File: src/rtl/trace_pkg.sv
// Shared types and entry layout for the retire-trace monitor.
// Entry layout, LSB first: pc, instr, alu_out, reg_we.
package trace_pkg;

    typedef enum logic [1:0] {
        ST_IDLE  = 2'd0,
        ST_ARMED = 2'd1,
        ST_POST  = 2'd2,
        ST_DONE  = 2'd3
    } state_t;

    localparam int INSTR_W = 32;

    function automatic int entry_w(input int xlen);
        return 2 * xlen + 33;
    endfunction

    function automatic int off_instr(input int xlen);
        return xlen;
    endfunction

    function automatic int off_alu(input int xlen);
        return xlen + INSTR_W;
    endfunction

    function automatic int off_we(input int xlen);
        return 2 * xlen + INSTR_W;
    endfunction

endpackage

File: src/rtl/trace_ram.sv
// Trace store: DEPTH x WIDTH simple dual-port RAM, registered read (1 cycle), read-before-write.
// No backpressure: every write and read request is accepted in its cycle.
module trace_ram
    import trace_pkg::*;
#(
    parameter int DEPTH = 16,
    parameter int WIDTH = 97,
    parameter int AW    = $clog2(DEPTH)
) (
    input  logic             clk,
    input  logic             i_wr_vld,
    input  logic [AW-1:0]    i_wr_addr,
    input  logic [WIDTH-1:0] i_wr_dat,
    input  logic             i_rd_vld,
    input  logic [AW-1:0]    i_rd_addr,
    output logic [WIDTH-1:0] o_rd_dat
);

    logic [WIDTH-1:0] r_mem [DEPTH];
    logic [WIDTH-1:0] r_rd_dat;

    // No reset so the array and output register can map onto block RAM.
    always_ff @(posedge clk) begin
        if (i_wr_vld) begin
            r_mem[i_wr_addr] <= i_wr_dat;
        end
        if (i_rd_vld) begin
            r_rd_dat <= r_mem[i_rd_addr];
        end
    end

    assign o_rd_dat = r_rd_dat;

endmodule

File: src/rtl/trace_monitor.sv
// Retire trace capture (ring / one-shot PC trigger) with self-loop halt detect; readout latency 1 cycle.
// No backpressure: retires are sampled every cycle, reads are always accepted.
module trace_monitor
    import trace_pkg::*;
#(
    parameter int XLEN      = 32,
    parameter int DEPTH     = 16,
    parameter int POST_TRIG = 8,
    parameter int HALT_CNT  = 4
) (
    input  logic                     clk,
    input  logic                     reset,
    input  logic                     retire_i,
    input  logic [XLEN-1:0]          pc_i,
    input  logic [31:0]              instr_i,
    input  logic [XLEN-1:0]          alu_out_i,
    input  logic                     reg_we_i,
    input  logic                     arm_i,
    input  logic                     mode_i,
    input  logic [XLEN-1:0]          trig_pc_i,
    input  logic                     rd_en_i,
    input  logic [$clog2(DEPTH)-1:0] rd_addr_i,
    output logic                     rd_valid_o,
    output logic [XLEN-1:0]          rd_pc_o,
    output logic [XLEN-1:0]          rd_alu_o,
    output logic [31:0]              rd_instr_o,
    output logic                     rd_we_o,
    output logic [1:0]               state_o,
    output logic [$clog2(DEPTH):0]   count_o,
    output logic                     halted_o,
    output logic [31:0]              cycles_o
);

    localparam int AW        = $clog2(DEPTH);
    localparam int RW        = $clog2(HALT_CNT + 1);
    localparam int ENTRY_W   = entry_w(XLEN);
    localparam int OFF_INSTR = off_instr(XLEN);
    localparam int OFF_ALU   = off_alu(XLEN);
    localparam int OFF_WE    = off_we(XLEN);

    state_t             r_state, w_state_nxt;
    logic [AW-1:0]      r_wr_ptr, r_post_cnt, w_post_val, w_rd_idx;
    logic [AW:0]        r_count;
    logic               r_mode, r_last_vld, r_halted, r_rd_vld, r_rd_hit;
    logic [XLEN-1:0]    r_trig_pc, r_last_pc;
    logic [RW-1:0]      r_run, w_run_nxt;
    logic [31:0]        r_cycles;
    logic               w_trig, w_wr_vld, w_post_ld, w_post_dec;
    logic [ENTRY_W-1:0] w_wr_dat, w_rd_dat;

    assign w_trig = retire_i && (pc_i == r_trig_pc);

    always_comb begin
        w_state_nxt = r_state;
        w_wr_vld    = 1'b0;
        w_post_ld   = 1'b0;
        w_post_val  = '0;
        w_post_dec  = 1'b0;
        if (arm_i) begin
            w_state_nxt = ST_ARMED;
        end else begin
            case (r_state)
                ST_ARMED: begin
                    if (!r_mode) begin
                        w_wr_vld = retire_i;
                        if (w_trig) begin
                            if (POST_TRIG == 0) begin
                                w_state_nxt = ST_DONE;
                            end else begin
                                w_post_ld   = 1'b1;
                                w_post_val  = AW'(POST_TRIG);
                                w_state_nxt = ST_POST;
                            end
                        end
                    end else if (w_trig) begin
                        w_wr_vld    = 1'b1;
                        w_post_ld   = 1'b1;
                        w_post_val  = AW'(DEPTH - 1);
                        w_state_nxt = ST_POST;
                    end
                end
                ST_POST: begin
                    if (retire_i) begin
                        w_wr_vld   = 1'b1;
                        w_post_dec = 1'b1;
                        if (r_post_cnt == AW'(1)) begin
                            w_state_nxt = ST_DONE;
                        end
                    end
                end
                default: ;
            endcase
        end
    end

    always_ff @(posedge clk or negedge reset) begin
        if (!reset) begin
            r_state <= ST_IDLE;
        end else begin
            r_state <= w_state_nxt;
        end
    end

    always_ff @(posedge clk or negedge reset) begin
        if (!reset) begin
            r_mode     <= 1'b0;
            r_trig_pc  <= '0;
            r_wr_ptr   <= '0;
            r_count    <= '0;
            r_post_cnt <= '0;
        end else if (arm_i) begin
            r_mode     <= mode_i;
            r_trig_pc  <= trig_pc_i;
            r_wr_ptr   <= '0;
            r_count    <= '0;
            r_post_cnt <= '0;
        end else begin
            if (w_wr_vld) begin
                r_wr_ptr <= r_wr_ptr + AW'(1);
                if (r_count != (AW+1)'(DEPTH)) begin
                    r_count <= r_count + (AW+1)'(1);
                end
            end
            if (w_post_ld) begin
                r_post_cnt <= w_post_val;
            end else if (w_post_dec) begin
                r_post_cnt <= r_post_cnt - AW'(1);
            end
        end
    end

    // Run length saturates at HALT_CNT so a long spin cannot wrap the counter.
    assign w_run_nxt = (r_last_vld && pc_i == r_last_pc)
                     ? ((r_run == RW'(HALT_CNT)) ? r_run : r_run + RW'(1))
                     : RW'(1);

    always_ff @(posedge clk or negedge reset) begin
        if (!reset) begin
            r_run      <= '0;
            r_last_pc  <= '0;
            r_last_vld <= 1'b0;
            r_halted   <= 1'b0;
        end else if (arm_i) begin
            r_run      <= '0;
            r_last_vld <= 1'b0;
            r_halted   <= 1'b0;
        end else if (retire_i) begin
            r_run      <= w_run_nxt;
            r_last_pc  <= pc_i;
            r_last_vld <= 1'b1;
            if (w_run_nxt == RW'(HALT_CNT)) begin
                r_halted <= 1'b1;
            end
        end
    end

    always_ff @(posedge clk or negedge reset) begin
        if (!reset) begin
            r_cycles <= '0;
            r_rd_vld <= 1'b0;
            r_rd_hit <= 1'b0;
        end else begin
            r_cycles <= r_cycles + 32'd1;
            r_rd_vld <= rd_en_i;
            r_rd_hit <= rd_en_i && ({1'b0, rd_addr_i} < r_count);
        end
    end

    // Index 0 is the oldest entry; at full count the low bits of count are zero.
    assign w_rd_idx = r_wr_ptr - r_count[AW-1:0] + rd_addr_i;
    assign w_wr_dat = {reg_we_i, alu_out_i, instr_i, pc_i};

    trace_ram #(
        .DEPTH (DEPTH),
        .WIDTH (ENTRY_W),
        .AW    (AW)
    ) u_ram (
        .clk       (clk),
        .i_wr_vld  (w_wr_vld),
        .i_wr_addr (r_wr_ptr),
        .i_wr_dat  (w_wr_dat),
        .i_rd_vld  (rd_en_i),
        .i_rd_addr (w_rd_idx),
        .o_rd_dat  (w_rd_dat)
    );

    assign rd_valid_o = r_rd_vld;
    assign rd_pc_o    = r_rd_hit ? w_rd_dat[XLEN-1:0]            : '0;
    assign rd_instr_o = r_rd_hit ? w_rd_dat[OFF_INSTR +: INSTR_W] : '0;
    assign rd_alu_o   = r_rd_hit ? w_rd_dat[OFF_ALU +: XLEN]      : '0;
    assign rd_we_o    = r_rd_hit && w_rd_dat[OFF_WE];
    assign state_o    = r_state;
    assign count_o    = r_count;
    assign halted_o   = r_halted;
    assign cycles_o   = r_cycles;

endmodule

File: config.mk
export PLATFORM = ihp-sg13g2
export DESIGN_NAME = trace_monitor
export DESIGN_NICKNAME = d
export VERILOG_FILES = /design/src/rtl/trace_pkg.sv /design/src/rtl/trace_ram.sv /design/src/rtl/trace_monitor.sv
export SDC_FILE = /design/constraint.sdc
export NUM_CORES = 2
export LEC_CHECK = 0
export BUFFER_PORTS_ARGS = -buffer_cell sg13g2_buf_1
export CORE_MARGIN = 24
export CORE_UTILIZATION = 35
export CTS_CLUSTER_SIZE = 6
export DETAILED_ROUTE_END_ITERATION = 6
export PLACE_DENSITY = 0.5
export SLEW_MARGIN = 20
export SYNTH_ARGS = -nofsm -noshare
export SYNTH_HDL_FRONTEND = slang
export SYNTH_HIERARCHICAL = 1
export SYNTH_SLANG_ARGS = --single-unit
File: constraint.sdc
create_clock -name clk -period 6.6 [get_ports clk]
set_input_delay 0.99 -clock clk [delete_from_list [all_inputs] [get_ports clk]]
set_output_delay 0.99 -clock clk [all_outputs]
set_load 0.03 [all_outputs]
# --- After elaboration in Yosys (flattened, before gate mapping) ---
# Memories as Yosys holds them, arrays and structs flattened. A register that Yosys moved wholly into a read port is not among the register bits.
# Index checks and enable logic that the tools add are counted.
totals:
  reg_bits: 119
  ram_bits: 1552
  in_bits: 139
  wordCells: 88
  mem_count: 1
mem_list:
  columns: ["name", "depth", "width", "read_ports", "rd_clocked_by_memory_dff", "write_ports", "line", "text"]
  rows:
  - ["u_ram.r_mem", 16, 97, 1, 1, 1, "trace_ram.sv:19", "logic [WIDTH-1:0] r_mem [DEPTH];"]
classes:
  add_sub_neg: 7
  order_cmp: 1
  eq_ne: 11
  n_mux: 40
  n_bitwise: 1
  n_reduce_logical: 14
op_table:
  columns: ["cell", "count"]
  rows:
  - ["$mux W32", 3]
  - ["$eq A32 B32 Y1", 2]
  - ["$mux W4", 9]
  - ["$add A32 B1 Y32 const B", 1]
  - ["$mux W1", 15]
  - ["$mux W5", 3]
  - ["$mux W3", 4]
  - ["$ne A3 B3 Y1 const B", 3]
  - ["$mux W2", 4]
  - ["$reduce_bool A2 Y1", 4]
  - ["$eq A3 B3 Y1 const B", 2]
  - ["$reduce_and A2 Y1", 3]
  - ["$reduce_bool A3 Y1", 2]
  - ["$add A5 B1 Y5 const B", 1]
  - ["$lt A4 B5 Y1", 1]
  - ["$ne A5 B5 Y1 const B", 1]
  - ["$add A4 B1 Y4 const B", 1]
  - ["$add A4 B4 Y4", 1]
  - ["$eq A4 B1 Y1 const B", 1]
  - ["$logic_and A1 B1 Y1", 4]
  - ["$pmux W2 S2", 1]
  - ["$reduce_and A4 Y1", 1]
  - ["$sub A4 B1 Y4 const B", 1]
  - ["$sub A4 B4 Y4", 1]
  - ["other kinds (5)", 5]

# --- Longest topological paths before layout ---
logic_depth:
  ltp_word: 8
  mapped_depth: 17
  depth_no_buf: 11

# --- Cells and area by module ---
# The synthesis kept the hierarchy.
by_module_without_submodules:
  columns: ["module", "instances", "cells_each", "area_per_inst_um2"]
  rows:
  - ["trace_ram", 1, 4958, 139097.3]
  - ["trace_monitor", 1, 629, 11659.2]

# --- Worst setup path after synthesis ---
# No wires, ideal clock.
synth_timing:
  path_kind: "input -> register"
  startpoint: "in pc_i[6]"
  endpoint: "mem u_ram.r_mem[1][66]"
  setup_ns: 0.122
  arrival_time_ns: 2.657
  t_required_ns: 6.478
  setup_slack_ns: 3.821
  path_stages: 14
  path_buffers: 5
  path_cell_list: "xnor2_1 nand4_1 nor4_1 nand4_1 buf_1 buf_1 a21oi_1 nor2b_2 nand2_2 nor3_2 buf_8 buf_16 buf_16 mux2_1"
synth_between:
  elab_chain_len: 8
synth_rtl:
  columns: ["element", "line", "text"]
  rows:
  - ["start, declared", "trace_monitor.sv:14", "input logic [XLEN-1:0] pc_i,"]
  - ["$eq A32 B32 Y1", "trace_monitor.sv:51", "assign w_trig = retire_i && (pc_i == r_trig_pc);"]
  - ["$logic_and A1 B1 Y1", "trace_monitor.sv:51", null]
  - ["$mux W1", "trace_monitor.sv:75", "end else if (w_trig) begin"]
  - ["$mux W1", "trace_monitor.sv:64", "if (!r_mode) begin"]
  - ["$pmux W1 S2", "trace_monitor.sv:62", "case (r_state)"]
  - ["$mux W1", "trace_monitor.sv:59", "if (arm_i) begin"]
  - ["net w_wr_vld", "trace_monitor.sv:48", "logic w_trig, w_wr_vld, w_post_ld, w_post_dec;"]
  - ["$mux W1", "trace_ram.sv:24", "if (i_wr_vld) begin"]
  - ["$mux W1 (not written as such)", "trace_ram.sv:25", "r_mem[i_wr_addr] <= i_wr_dat;"]
  - ["end, declared", "trace_ram.sv:19", null]
# The timed path passes the listed nets, and every way through them passes these cells.

# --- Worst setup path after layout ---
layout_timing:
  startpoint: "in rd_addr_i[0]"
  endpoint: "reg u_ram.r_rd_dat[72] (netlist: u_ram/o_rd_dat[72]) (read register of u_ram.r_mem)"
layout_between:
  elab_chain_len: 1
layout_rtl:
  columns: ["element", "line", "text"]
  rows:
  - ["start, declared", "trace_monitor.sv:22", "input logic [$clog2(DEPTH)-1:0] rd_addr_i,"]
  - ["$add A4 B4 Y4", "trace_monitor.sv:170", "assign w_rd_idx = r_wr_ptr - r_count[AW-1:0] + rd_addr_i;"]
  - ["net w_rd_idx[3]", "trace_monitor.sv:42", "logic [AW-1:0] r_wr_ptr, r_post_cnt, w_post_val, w_rd_idx;"]
  - ["end, declared", "trace_ram.sv:20", "logic [WIDTH-1:0] r_rd_dat;"]
# The timed path passes the listed nets, and every way through them passes these cells.
# A chain may end at the register's enable or synchronous reset.

==> impl_metrics.ini <==
[placed_design]
gp_congestion = 0.462
post-place-ws_ns = 1.92
dp_hpwl_um = 229000
portBuffers = 276

[sta]
setup_violations = 0
fin_ws_ns = 2.41
relSlewSlack_pct = 53.6
rsz0062_at_grt = false
holdWs_ns = 0.281
layout_min_cycle_time_ns = 4.19
setup_tns_ns = 0
drv_fanout = 2
skew_ns = 0.0130
maxSlewViolCount = 0
final.period_utilization_pct = 63.5
hold_viol = 0
fmax_mhz = 239
tightest_slew_ns = 1.16

[die]
fp.coreArea_mm2 = 0.427
start_util_pct = 35.3
die-area_mm2 = 0.496
die_x_um = 704
rows = 172
tap_cells = 0
die_y_um = 704
io_pins = 277

[critical_path]
path_cells = buf_1 > nand2b_1 > nand4_1 > nand4_1 > o21ai_1 > o21ai_1 > nand3b_1 > xnor2_1 > buf_1 > buf_1 > buf_1 > buf_1 > mux4_1 > a21oi_1 > a221oi_1
r2r_slack_ns = 2.73
r2r-start = r_wr_ptr[0]
crit_type = in -> reg
r2r_end = u_ram/o_rd_dat[72]
cp_data_arrival_time_ns = 4.50
cp.depth = 15
max_stage_delay_ns = 0.49
cp_num_buf_inv = 5
cp-end-kind = flip-flop
crit_end = u_ram/o_rd_dat[72]
crit_path_start = rd_addr_i[0]
crit_top_cell = buf_1
rr_worst_depth = 15
worstPathRequired_ns = 6.91
startpoint_type = input pin
crit_path_top_delay_cell = xnor2_1
crit_family = buffers and inverters
critPathMaxFanout = 8

[yosys]
ys_seq_area_share_pct = 57.5
synthFlopType = dfrbpq_1
synth.distinct_cells = 38
syn_avg_cell_area_um2 = 27.0
ys_warn_count = 4
ys_ff_latch = 1768
synthCells = 5587
syn_area_mm2 = 0.151

[drt]
antenna_left = 0
drt_wl_total_um = 303000
drc = 0
drt_iter0_drc = 1524
dr.pass1.iters = 5
vias = 47100
wl_per_cell_um = 37.5
viasPerCell = 5.82

[finish]
final_common_cell = mux2_1
fillers = 24400
nets = 8198
register_area_mm2 = 0.0866
layout_common_cells = 1778 x mux2_1, 1768 x dfrbpq_1, 1649 x tiehi
synthToLayoutAreaGrowth_pct = 19.2
multi_input_area_mm2 = 0.0551
drive_gt1_share_pct = 5.70

[power]
power_density_mw_per_mm2 = 186
p_total_mw = 33.3
leakagePower_nw = 16700
ir_worst_vdd_mv = 4.14

[clocking]
cts_buffers = 376
clk_pin_slew_ns = 0.02
cts_tree = built
cts_resized = 0
cts_root_buffer = buf_16
htreeDepth = 6
ctsHoldBuffers = 0
cts_sinks = 1768
cts_buffer_depth = 4
postCtsSetupBuffers = 0
clk_latency_ns = 0.46

[worst_hold_path]
min-delay-path-class = reg -> reg

[grt]
antenna_found_initial = 10
grt_pass1_vias = 53600
grt_pass1_wl_um = 441000
grt_use_total_pct = 7.72
overflow = 0
grt_max_degree = 17

[run]
cap_viol_max_count = 0

[status]
status = finished, violations left
violations = fanout limit
## Yosys cell counts (2+ instances only)
cell type	count	area, um2
nor3_2	4	65.3
and2_1	109	989
nor2_1	222	1610
nand2_1	23	167
nor3_1	10	90.7
and4_1	5	72.6
nand3b_1	4	50.8
buf_4	100	1450
mux4_1	309	11800
nor2b_1	103	934
nand2b_2	3	43.5
a21oi_1	99	898
nand2_2	2	21.8
xnor2_1	96	1390
or2_1	3	27.2
o21ai_1	130	1180
xor2_1	18	261
inv_1	20	109
a22oi_1	3	32.5
mux2_1	1778	32300
a221oi_1	76	1100
buf_1	246	1790
nand4_1	28	305
or3_1	20	254
buf_8	152	3590
nand2b_1	85	771
buf_16	34	1540
nor2_2	6	65.3
buf_2	60	544
nor4_1	47	512
dfrbpq_1	1768	86600
nand3_1	18	163
## registers in the layout, indices dropped and copies added (netlist names), 2 cells and up
signal	count
r_run	3
u_ram/r_mem	1552
r_wr_ptr	4
cycles_o	32
count_o	5
state_o	2
r_trig_pc	32
r_last_pc	32
u_ram/o_rd_dat	97
r_post_cnt	4
## stage by stage
stage          instance area [um2]  std cells  util (%)
2_1_floorplan               163000       7235         -
3_3_place_gp                161000       7681      37.8
3_5_place_dp                161000       7681      37.8
4_1_cts                     180000       8083      42.1
5_1_grt                     180000       8083      42.1
6_report                    180000       8092      42.1
## logic make-up (layout without fill, tap and decap cells)
kind of cell / Yosys count / count (layout) / share of synthesized area, %
flops: 1768 / 1768 / 57.5
mux: 2087 / 2087 / 29.2
simple gates: 696 / 696 / 4.12
compound gates: 309 / 309 / 2.14
buf+inv: 612 / 1460 / 5.98
other cells: 1 / 1658 / 0.00481
xor+xnor: 114 / 114 / 1.10
## worst register-to-register path: stages, from the launching register on
cell	delay, ns
dfrbpq_1	0.31
buf_1	0.22
and2_1	0.14
nand3_1	0.09
nand4_1	0.10
nor2_1	0.06
o21ai_1	0.10
nand3b_1	0.12
xnor2_1	0.49
buf_1	0.42
buf_1	0.41
buf_1	0.33
buf_1	0.42
mux4_1	0.34
a21oi_1	0.09
a221oi_1	0.09
## layout make-up
class	instances	share of cell area, %
flip-flops and latches	1768	48.2
multi-input cells	3206	30.7
clock buffers	401	10.1
tie cells	1649	6.66
repair buffers	1038	4.25
inverters	20	0.0606
diodes	9	0.0273
clock inverters	1	0.00404
## where the power goes
group / total (mW) / internal (mW) / switching [mW]
logic: 3.97 / 2.33 / 1.64
clock network: 12.7 / 8.82 / 3.83
registers: 16.7 / 16.2 / 0.498
total: 33.3 / 27.4 / 5.96
## how the worst min path moves through the flow
stage / startpoint / to / slack [ns] / cells after the start
2_1_floorplan: r_last_vld / r_last_vld / 0.27 / 2
3_3_place_gp: cycles_o[31] / cycles_o[31] / 0.27 / 1
3_5_place_dp: cycles_o[31] / cycles_o[31] / 0.27 / 1
4_1_cts: cycles_o[31] / cycles_o[31] / 0.28 / 1
5_1_grt: cycles_o[31] / cycles_o[31] / 0.30 / 1
6_report: cycles_o[31] / cycles_o[31] / 0.28 / 1
## layer usage
metal   track usage [%]  wire length, um
Metal2             17.7           158000
Metal5                0               72
Metal3             13.5           144000
Metal4           0.0156             1630
Power figures use the tool's default switching activity.
